===== src/rtl/butterfly_tw.sv =====
// Pipelined radix-2 DIT butterfly with run-time W8^k twiddle, valid/ready flow control,
// optional divide-by-2 scaling and saturation with a sticky overflow flag.
module butterfly_tw #(
    parameter int N     = 4,
    parameter int SCALE = 0
) (
    input  logic              clk,
    input  logic              rst,
    input  logic              in_valid,
    output logic              in_ready,
    input  logic [2:0]        in_k,
    input  logic [2**N-1:0]   in_a_r,
    input  logic [2**N-1:0]   in_a_i,
    input  logic [2**N-1:0]   in_b_r,
    input  logic [2**N-1:0]   in_b_i,
    output logic              out_valid,
    input  logic              out_ready,
    output logic [2**N-1:0]   out_1_r,
    output logic [2**N-1:0]   out_1_i,
    output logic [2**N-1:0]   out_2_r,
    output logic [2**N-1:0]   out_2_i,
    input  logic              ovf_clr,
    output logic              ovf
);
    localparam int W = 2**N;
    localparam real K_REAL = (2.0 ** (W - 1)) / $sqrt(2.0);
    localparam logic signed [W:0]   K_S   = (W+1)'($rtoi(K_REAL + 0.5));
    localparam logic signed [W+1:0] MAX_V = {3'b000, {(W-1){1'b1}}};
    localparam logic signed [W+1:0] MIN_V = {3'b111, {(W-1){1'b0}}};

    function automatic logic signed [W+1:0] scale_fn(input logic signed [W+1:0] x);
        if (SCALE != 0) return x >>> 1;
        return x;
    endfunction

    function automatic logic is_sat(input logic signed [W+1:0] x);
        return (x > MAX_V) || (x < MIN_V);
    endfunction

    function automatic logic [W-1:0] clip(input logic signed [W+1:0] x);
        if (x > MAX_V) return {1'b0, {(W-1){1'b1}}};
        if (x < MIN_V) return {1'b1, {(W-1){1'b0}}};
        return x[W-1:0];
    endfunction

    logic                  advance;
    logic signed [W:0]     br_x, bi_x, s_r_c, s_i_c;
    logic signed [2*W-1:0] prod_r, prod_i;
    logic signed [W:0]     rot_r_c, rot_i_c;
    logic signed [W+1:0]   sum_1r, sum_1i, sum_2r, sum_2i;
    logic                  any_sat;
    logic                  unused_lsbs;

    logic                  v1_q, v1_d, odd1_q, odd1_d;
    logic signed [W-1:0]   a1_r_q, a1_r_d, a1_i_q, a1_i_d;
    logic signed [W:0]     s1_r_q, s1_r_d, s1_i_q, s1_i_d;
    logic                  v2_q, v2_d;
    logic signed [W-1:0]   a2_r_q, a2_r_d, a2_i_q, a2_i_d;
    logic signed [W:0]     rot_r_q, rot_r_d, rot_i_q, rot_i_d;
    logic                  v3_q, v3_d, ovf_q, ovf_d;
    logic [W-1:0]          o1_r_q, o1_r_d, o1_i_q, o1_i_d, o2_r_q, o2_r_d, o2_i_q, o2_i_d;

    assign advance   = !v3_q || out_ready;
    assign in_ready  = advance;
    assign out_valid = v3_q;
    assign out_1_r   = o1_r_q;
    assign out_1_i   = o1_i_q;
    assign out_2_r   = o2_r_q;
    assign out_2_i   = o2_i_q;
    assign ovf       = ovf_q;

    assign br_x = {in_b_r[W-1], in_b_r};
    assign bi_x = {in_b_i[W-1], in_b_i};

    // Rotation by multiples of 90 degrees, plus the pre-sums that odd k later scales by 1/sqrt(2)
    always_comb begin
        s_r_c = br_x;
        s_i_c = bi_x;
        case (in_k)
            3'd0: begin s_r_c = br_x;         s_i_c = bi_x;         end
            3'd1: begin s_r_c = br_x + bi_x;  s_i_c = bi_x - br_x;  end
            3'd2: begin s_r_c = bi_x;         s_i_c = -br_x;        end
            3'd3: begin s_r_c = bi_x - br_x;  s_i_c = -br_x - bi_x; end
            3'd4: begin s_r_c = -br_x;        s_i_c = -bi_x;        end
            3'd5: begin s_r_c = -br_x - bi_x; s_i_c = br_x - bi_x;  end
            3'd6: begin s_r_c = -bi_x;        s_i_c = br_x;         end
            3'd7: begin s_r_c = br_x - bi_x;  s_i_c = br_x + bi_x;  end
            default: ;
        endcase
    end

    assign prod_r      = (2*W)'(s1_r_q) * (2*W)'(K_S);
    assign prod_i      = (2*W)'(s1_i_q) * (2*W)'(K_S);
    assign rot_r_c     = odd1_q ? prod_r[2*W-1:W-1] : s1_r_q;
    assign rot_i_c     = odd1_q ? prod_i[2*W-1:W-1] : s1_i_q;
    assign unused_lsbs = ^{prod_r[W-2:0], prod_i[W-2:0]};

    assign sum_1r  = scale_fn((W+2)'(a2_r_q) + (W+2)'(rot_r_q));
    assign sum_1i  = scale_fn((W+2)'(a2_i_q) + (W+2)'(rot_i_q));
    assign sum_2r  = scale_fn((W+2)'(a2_r_q) - (W+2)'(rot_r_q));
    assign sum_2i  = scale_fn((W+2)'(a2_i_q) - (W+2)'(rot_i_q));
    assign any_sat = is_sat(sum_1r) || is_sat(sum_1i) || is_sat(sum_2r) || is_sat(sum_2i);

    // The whole pipe moves as one; data registers only load behind a valid beat
    always_comb begin
        v1_d    = v1_q;    odd1_d  = odd1_q;
        a1_r_d  = a1_r_q;  a1_i_d  = a1_i_q;
        s1_r_d  = s1_r_q;  s1_i_d  = s1_i_q;
        v2_d    = v2_q;
        a2_r_d  = a2_r_q;  a2_i_d  = a2_i_q;
        rot_r_d = rot_r_q; rot_i_d = rot_i_q;
        v3_d    = v3_q;
        o1_r_d  = o1_r_q;  o1_i_d  = o1_i_q;
        o2_r_d  = o2_r_q;  o2_i_d  = o2_i_q;
        ovf_d   = ovf_clr ? 1'b0 : ovf_q;
        if (advance) begin
            v1_d = in_valid;
            v2_d = v1_q;
            v3_d = v2_q;
            if (in_valid) begin
                a1_r_d = in_a_r;
                a1_i_d = in_a_i;
                odd1_d = in_k[0];
                s1_r_d = s_r_c;
                s1_i_d = s_i_c;
            end
            if (v1_q) begin
                a2_r_d  = a1_r_q;
                a2_i_d  = a1_i_q;
                rot_r_d = rot_r_c;
                rot_i_d = rot_i_c;
            end
            if (v2_q) begin
                o1_r_d = clip(sum_1r);
                o1_i_d = clip(sum_1i);
                o2_r_d = clip(sum_2r);
                o2_i_d = clip(sum_2i);
                if (any_sat) ovf_d = 1'b1;
            end
        end
    end

    always_ff @(posedge clk or negedge rst) begin
        if (!rst) begin
            v1_q    <= 1'b0; odd1_q  <= 1'b0;
            a1_r_q  <= '0;   a1_i_q  <= '0;
            s1_r_q  <= '0;   s1_i_q  <= '0;
            v2_q    <= 1'b0;
            a2_r_q  <= '0;   a2_i_q  <= '0;
            rot_r_q <= '0;   rot_i_q <= '0;
            v3_q    <= 1'b0;
            o1_r_q  <= '0;   o1_i_q  <= '0;
            o2_r_q  <= '0;   o2_i_q  <= '0;
            ovf_q   <= 1'b0;
        end else begin
            v1_q    <= v1_d;    odd1_q  <= odd1_d;
            a1_r_q  <= a1_r_d;  a1_i_q  <= a1_i_d;
            s1_r_q  <= s1_r_d;  s1_i_q  <= s1_i_d;
            v2_q    <= v2_d;
            a2_r_q  <= a2_r_d;  a2_i_q  <= a2_i_d;
            rot_r_q <= rot_r_d; rot_i_q <= rot_i_d;
            v3_q    <= v3_d;
            o1_r_q  <= o1_r_d;  o1_i_q  <= o1_i_d;
            o2_r_q  <= o2_r_d;  o2_i_q  <= o2_i_d;
            ovf_q   <= ovf_d;
        end
    end
endmodule


===== config.mk =====
export PLATFORM = asap7
export DESIGN_NAME = butterfly_tw
export DESIGN_NICKNAME = d
export VERILOG_FILES = /design/src/rtl/butterfly_tw.sv
export SDC_FILE = /design/constraint.sdc
export NUM_CORES = 1
export LEC_CHECK = 0
export BUFFER_PORTS_ARGS = -buffer_cell BUFx2_ASAP7_75t_R
export CORE_ASPECT_RATIO = 1.2
export CORE_MARGIN = 2
export CORE_UTILIZATION = 40
export CORNER = BC
export CTS_BUF_LIST = BUFx16f_ASAP7_75t_R
export DETAILED_ROUTE_END_ITERATION = 6
export PLACE_DENSITY_LB_ADDON = 0.12
export SKIP_CTS_REPAIR_TIMING = 1
export SLEW_MARGIN = 5
export SYNTH_ARGS = -nofsm -noshare
export SYNTH_HDL_FRONTEND = slang
export SYNTH_SLANG_ARGS = --single-unit

===== constraint.sdc =====
# times in ps, capacitances in fF
create_clock -name clk -period 1150 [get_ports clk]
set_input_delay 0 -clock clk [delete_from_list [all_inputs] [get_ports clk]]
set_output_delay 0 -clock clk [all_outputs]
set_load 0.5 [all_outputs]

==> flow_summary.toml, run 1 <==
[detailed_routing]
wirelength_um = 8660
drt_first_pass_iters = 4
first_iter_violations = 778
viasPerCell = 7.34
drc = 0
wl_per_cell_um = 2.41
via_count = 26400
final_antenna_net_count = 0

[cells_and_area]
area_growth_pct = 7.94
antenna_cells = 0
fin_util_pct = 43.6
drive_above_1_share_pct = 39.9
n_fill_cell = 4847
multiInputGateArea_um2 = 271
seq_area_um2 = 76.2
nNetsFinal = 3500

[critical_path]
crit_fanout = 29
r2r_cells = 16
reg2reg_to = "rot_i_q[12]"
crit_arrival_ps = 659
r2r_slack_ps = 533
worstSetupPathType = "reg -> reg"
worstSetupEndpointType = "flop"
r2r_start = "s1_i_q[16]"
crit_required_ps = 1191
cp-start-kind = "flop"

[flow_run]
drv_cap = 0

[timing]
relSlewSlack_pct = 23.9
finClkSkew_ps = 6.34
hold_viol_final = 0
tightest_slew_ps = 244
fin_crit_sh_pct = 53.7
fin_setup_tns_ps = 0
fmax_ghz = 1.62
post-route-min-period_ps = 617
setup_ws_ps = 533
finalSetupViolations = 0
slew_violations = 0
rsz0062_at_grt = "no"

[logic_synthesis]
syn_area_per_cell_um2 = 0.128
async_flop_share_pct = 100
syn_inst = 2967
synth_cell_types = 45
synth_flop_cell = "DFFASRHQNx1"
ys_seq_area_share_pct = 20.1
netlist_area_um2 = 378
synth_top_area_share_pct = 20.1
ys_warn_count = 1
synth_top_cell_by_area = "DFFASRHQNx1"
ys_seq_elements = 201
yosys-top-cells-area = "DFFASRHQNx1 (20%), XNOR2x2 (12%), FAx1 (8.2%), XOR2x2 (5.5%), NOR2x1 (4.9%)"

[die]
chipHeight_um = 37.7
initial_utilization_pct = 40.4
die_area_um2 = 1210
core-area_um2 = 937
io_pins = 139
num_rows = 124
die_x_um = 32.1

[clock_tree]
ctsHtreeMaxLevel = 1
insertion_delay_ps = 58
cts_buffers = 13
cts_root_buf = "BUFx16f"
cts_buffer_depth = 3
clk_pin_slew_ps = 13
clkSinkCount = 201
cts_tree = "built"

[place]
place_ws_ps = 536
dpl.hpwl_um = 6930
io_buffers = 138
place_congestion = 0.576

[global_routing]
grt_max_degree = 83
grt_pass1_wl_um = 13200
grt_pass1_vias = 23900
gr-total-overflow = 0
grtUsageTotal_pct = 8.23

[run_status]
status = "complete, no violations"

[worst_hold_path]
hp-class = "in -> async"
## registers in the layout, summed over array words and instances (netlist names)
register and count:
a2_i_q 16, out_1_r 16, v2_q 1, a1_i_q 16, out_2_i 16, a2_r_q 16, out_2_r 16, out_valid 1
ovf 1, v1_q 1, s1_r_q 17, out_1_i 16, rot_i_q 17, odd1_q 1, a1_r_q 16, s1_i_q 17
rot_r_q 17
## layout by cell type, fill, tap and decap left out, drive strengths merged, types with 34 or more instances in the layout
cell,instances
AO221,89
AND3,55
XOR2,130
TIEHI,201
OA21,105
MAJ,116
NOR2,210
OAI21,34
XNOR2,277
OR2,77
INV,381
OR3,72
BUF,313
NAND2,126
AO21,185
OA211,87
DFFASRHQN,201
FA,152
AOI21,125
AND2,141
## critical path: stages, from the launching register on
cell         delay (ps)
DFFASRHQNx1         118
INVx1                74
XNOR2x2              39
FAx1                 48
FAx1                 51
INVx1                13
FAx1                 64
XNOR2x2              36
XOR2x2               27
AND2x2               18
AND3x1               22
AND2x2               19
NAND2x1               6
AO21x1               19
AOI21x1              10
OA31x2               20
AO21x1               13
## worst max path at each step
| stage | start | slack, ps | to |
|---|---|---|---|
| 3_5_place_dp | s1_i_q[16] | 536 | rot_i_q[12] |
| 3_3_place_gp | s1_i_q[16] | 539 | rot_i_q[12] |
| 6_report | s1_i_q[16] | 533 | rot_i_q[12] |
| 5_1_grt | s1_i_q[16] | 508 | rot_i_q[12] |
| 2_1_floorplan | s1_i_q[8] | 623 | rot_i_q[13] |
| 4_1_cts | s1_i_q[16] | 533 | rot_i_q[12] |
## area by class of cell
class                           count  share of cell area [%]
Clock buffer                       13                    1.02
Clock inverter                      8                   0.303
Inverter                          375                    4.02
Multi-Input combinational cell   2184                    66.2
Sequential cell                   201                    18.7
Tap cell                          311                    2.22
Tie cell                          201                    2.15
Timing Repair Buffer              300                    5.40
## cell usage after synthesis (2+ instances only)
cell	number
OR5x1	9
NOR2x1	210
AO21x2	2
OR4x1	20
XOR2x2	130
AO32x1	15
XNOR2x2	273
NAND3x1	9
OA21x2	105
AND4x1	20
BUFx3	4
AO22x1	23
AND3x1	55
AND2x2	141
OA211x2	87
AOI211x1	12
NOR3x1	8
OA31x2	15
OA221x2	3
OR3x1	72
AO222x2	7
AOI221x1	8
FAx1	152
MAJx2	116
AOI21x1	125
AO221x1	89
NAND2x1	126
OAI21x1	34
OA222x2	3
BUFx6f	3
OAI22x1	8
OR2x2	77
OA22x2	11
OA33x2	2
DFFASRHQNx1	201
INVx1	375
AOI22x1	14
AO21x1	183
AO211x2	10
AO31x2	4
BUFx2	199
XNOR2x1	4
## kinds of logic after synthesis
kind of cell    synth area share, %
simple gates                   17.9
other cells                  0.0116
buf+inv                        8.38
fa+ha+maj                      12.2
compound gates                 24.1
flops                          20.1
xor+xnor                       17.3
## per-layer routing
metal | up-vias | part of all wire (%) | wire (um) | track usage, %
M1 | 10000 | - | - | -
M2 | 15300 | 39 | 3350 | 18.4
M3 | 939 | 55 | 4740 | 18.9
M4 | 89 | 4.7 | 410 | 1.03
M5 | 0 | 1.9 | 161 | 1.05
M6 | 0 | 0 | 0 | 0
M7 | - | 0 | 0 | 0
## through the flow
step	hold slack (ps)	instance area [um2]	cells
2_1_floorplan	-16.9	387	3167
3_3_place_gp	14.8	392	3417
3_5_place_dp	15.0	392	3417
4_1_cts	-50.5	397	3438
5_1_grt	0.870	408	3593
6_report	0.292	408	3593
Power of run 1 is not shown: default switching activity piles up to over one toggle a cycle in this logic, so the estimate is an artifact.
==> run 2: changes to the inputs <==
Clock period 1150 ps to 630 ps, I/O delays scaled along.
==> flow_summary.toml, run 2 (same netlist as run 1, synthesis figures left out) <==
[run_status]
status = "complete, no violations"

[die]
die_area_um2 = 1210
core-area_um2 = 937
chipHeight_um = 37.7
die_x_um = 32.1
io_pins = 139
initial_utilization_pct = 40.4
num_rows = 124

[detailed_routing]
wl_m4_um = 479
viasPerCell = 7.35
wl_per_cell_um = 2.40
wl_m3_um = 4720
via_count = 26600
drc = 0
wl_m2_um = 3290
drt_first_pass_iters = 4
wirelength_um = 8670
final_antenna_net_count = 0
first_iter_violations = 640

[critical_path]
r2r_cells = 19
cp-start-kind = "flop"
reg2reg_to = "rot_i_q[13]"
crit_required_ps = 669
worstSetupEndpointType = "flop"
worstSetupPathType = "reg -> reg"
crit_path_max_incr_delay_ps = 90
crit_chain = "BUFx3, XOR2x2, FAx1, INVx1, FAx1, INVx1, FAx1, INVx1, FAx1, XOR2x2, NOR2x1, AO32x1, AO21x1, OA31x2, OA21x2, AO221x1, AO221x1, NAND3x1, AND3x1"
r2r_slack_ps = 51
r2r_start = "s1_i_q[6]"
crit_fanout = 8
crit_arrival_ps = 619
path_common_cell = "FAx1"
slowest_stage = "FAx1"

[global_routing]
gr-total-overflow = 0
grt_max_degree = 95
grtUsageTotal_pct = 8.30
grt_pass1_wl_um = 13300
grt_pass1_vias = 24300

[cells_and_area]
most-common-layout-cells = "INVx1 (375), BUFx2 (285), XNOR2x2 (273)"
final_common_cell = "INVx1"
nNetsFinal = 3520
antenna_cells = 0
drive_above_1_share_pct = 40.2
area_growth_pct = 8.39
instances_no_fill = 3613

[timing]
setup_ws_ps = 50.8
fin_setup_tns_ps = 0
rsz0062_at_grt = "no"
finalSetupViolations = 0
finClkSkew_ps = 5.69
fmax_ghz = 1.73
fin_crit_sh_pct = 91.9
relSlewSlack_pct = 22.0
hold_slack_ps = 1.62
post-route-min-period_ps = 579
slew_violations = 0
tightest_slew_ps = 250
hold_viol_final = 0

[worst_hold_path]
hold_start = "ovf_clr"
min_to = "ovf"
holdPathStages = 6
hp-class = "in -> reg"

[clock_tree]
cts_tree = "built"
cts_buffer_depth = 3
cts_buffers = 13
ctsHtreeMaxLevel = 1
insertion_delay_ps = 56
clkSinkCount = 201
cts_root_buf = "BUFx16f"
clk_pin_slew_ps = 13

[place]
place_congestion = 0.580
dp_cells = 3444
place_ws_ps = 51.9
io_buffers = 138
dpl.hpwl_um = 7040

[flow_run]
drv_cap = 0
run 2: cell types whose count changed in the layout (fill, tap and decap cells not counted):
cell / before / now
INVx1: 376 / 375
CKINVDCx11: 1 / 0
BUFx3: 6 / 33
INVx8: 1 / 0
INVx3: 0 / 2
BUFx2: 292 / 285
INVx2: 1 / 3
CKINVDCx6p67: 0 / 1
INVx5: 2 / 0
run 2: worst max-delay path by stage:
stage          startpoint           to  slack (ps)  cells past startpoint
6_report        s1_i_q[6]  rot_i_q[13]          51                     19
2_1_floorplan   s1_i_q[8]  rot_i_q[13]         103                     20
4_1_cts         s1_i_q[6]  rot_i_q[13]          47                     19
5_1_grt         s1_i_q[6]  rot_i_q[13]          27                     19
3_5_place_dp    s1_i_q[6]  rot_i_q[13]          52                     19
3_3_place_gp    s1_i_q[6]  rot_i_q[13]          54                     19
run 2: per-layer routing:
layer / part of all wire (%) / global-route usage (%) / up-vias
M4: 5.5 / 1.18 / 111
M5: 2.1 / 1.22 / 0
M7: 0 / 0 / -
M2: 38 / 18.3 / 15400
M6: 0 / 0 / 0
M1: - / - / 10100
M3: 54 / 19.0 / 1047
run 2: cell type report:
cell class                      count  area [um2]
Inverter                          375        16.4
Clock buffer                       13        4.17
Multi-Input combinational cell   2184         271
Fill cell                        4895         526
Clock inverter                      8        1.08
Tap cell                          311        9.07
Tie cell                          201        8.79
Sequential cell                   201        76.2
Timing Repair Buffer              320        23.9
run 2: metrics by stage:
step	utilization, %	instance area [um2]
after floorplan	-	387
after global placement	42.1	394
after detailed placement	42.1	394
after CTS	42.6	399
after global routing	43.8	410
final	43.8	410
run 2: critical path: cells and delay by family, from the launching register on:
family / cells / cell delay [ps]
adders and majority gates: 4 / 187
xor gates and xnor gates: 2 / 75
buffers and inverters: 4 / 68
and+or+nand+nor: 3 / 42
AOI/OAI and AO/OA: 6 / 122
DFF: 1 / 67
Power of run 2 is left out for the same reason.
==> run 3: changes to the inputs <==
Settings changed: CELL_PAD_IN_SITES_DETAIL_PLACEMENT set to 1, CELL_PAD_IN_SITES_GLOBAL_PLACEMENT set to 1.
==> flow_summary.toml, run 3 (same netlist as run 1, synthesis figures left out) <==
[flow_run]
drv_cap = 0

[detailed_routing]
via_count = 26800
viasPerCell = 7.40
wl_per_cell_um = 2.55
final_antenna_net_count = 0
first_iter_violations = 666
drc = 0
wirelength_um = 9230
drt_first_pass_iters = 5

[global_routing]
gr-total-overflow = 0
grt_max_degree = 91
use_m2_pct = 18.9
grt_pass1_wl_um = 13900
grt_pass1_vias = 25000
use_m4_pct = 1.08
grt_use_m3_pct = 20.5
grtUsageTotal_pct = 8.73
busiest_layer = "M3"

[cells_and_area]
n_fill_cell = 6118
area_growth_pct = 8.33
most-common-layout-cells = "INVx1 (378), BUFx2 (284), XNOR2x2 (273)"
stdcell_area_um2 = 410
instances_no_fill = 3617
multiInputGateArea_um2 = 271
drive_above_1_share_pct = 40.2
antenna_cells = 0
final_common_cell = "INVx1"
nNetsFinal = 3524
seq_area_um2 = 76.2

[timing]
hold_viol_final = 0
post-route-min-period_ps = 593
fin_setup_tns_ps = 0
relSlewSlack_pct = 21.4
rsz0062_at_grt = "no"
tightest_slew_ps = 252
fmax_ghz = 1.69
setup_ws_ps = 37.2
fin_crit_sh_pct = 94.1
finalSetupViolations = 0
slew_violations = 0
finClkSkew_ps = 6.49

[critical_path]
worstSetupEndpointType = "flop"
worstSetupPathType = "reg -> reg"
crit_fanout = 10
cp-start-kind = "flop"
crit_required_ps = 669
crit_arrival_ps = 632

[place]
place_congestion = 0.581
place_area_um2 = 395
dp_cells = 3449
io_buffers = 138
place_ws_ps = 43.3
dpl.hpwl_um = 7450

[clock_tree]
insertion_delay_ps = 56
cts_root_buf = "BUFx16f"
cts_buffers = 13
cts_tree = "built"
clk_pin_slew_ps = 16
ctsHtreeMaxLevel = 1
cts_buffer_depth = 3
clkSinkCount = 201

[die]
chipHeight_um = 37.7
die_area_um2 = 1210
io_pins = 139
core-area_um2 = 937
die_x_um = 32.1
num_rows = 124
initial_utilization_pct = 40.4

[worst_hold_path]
hp-class = "in -> reg"

[run_status]
status = "complete, no violations"
run 3: final timing paths:
| kind | startpoint | depth (start not counted) | slack, ps | endpoint |
|---|---|---|---|---|
| min reg2reg | out_1_r[14] | 1 | 39 | out_1_r[14] |
| max | s1_i_q[5] | 15 | 37 | rot_i_q[13] |
| min | ovf_clr | 6 | 4 | ovf |
| max in group asynchronous | rst | 6 | 535 | rot_r_q[9] |
| min in group asynchronous | rst | 6 | 6 | rot_i_q[1] |
| max reg2reg | s1_i_q[5] | 15 | 37 | rot_i_q[13] |
run 3: critical path, cell delays in order, from the launching register on:
cell,delay (ps)
DFFASRHQNx1,69
BUFx3,31
NOR2x1,14
FAx1,49
XNOR2x2,34
FAx1,44
FAx1,124
OR3x1,43
MAJx2,26
NOR2x1,12
OA31x2,23
OA21x2,18
AO221x1,24
AO221x1,25
OR3x1,14
AND3x1,17
run 3: layout make-up:
type                       count  area share (%)
clock buffer                  13            1.02
tap                          311            2.21
clock inverter                 8           0.124
multi-input combinational   2184            66.0
sequential                   201            18.6
tie                          201            2.14
timing repair buffer         324            5.92
inverter                     375            4.00
run 3: stage by stage:
stage          utilization, %  hold WS [ps]
2_1_floorplan               -         -16.9
5_1_grt                  43.8          1.74
6_report                 43.8          3.71
4_1_cts                  42.6         -50.4
3_5_place_dp             42.1          15.0
3_3_place_gp             42.1          15.0
run 3: per-layer routing:
metal | wire, um | up-vias
M3 | 5160 | 899
M2 | 3470 | 15700
M4 | 438 | 101
M5 | 151 | 0
M7 | 0 | -
M6 | 0 | 0
M1 | - | 10100
Power of run 3 is left out for the same reason.
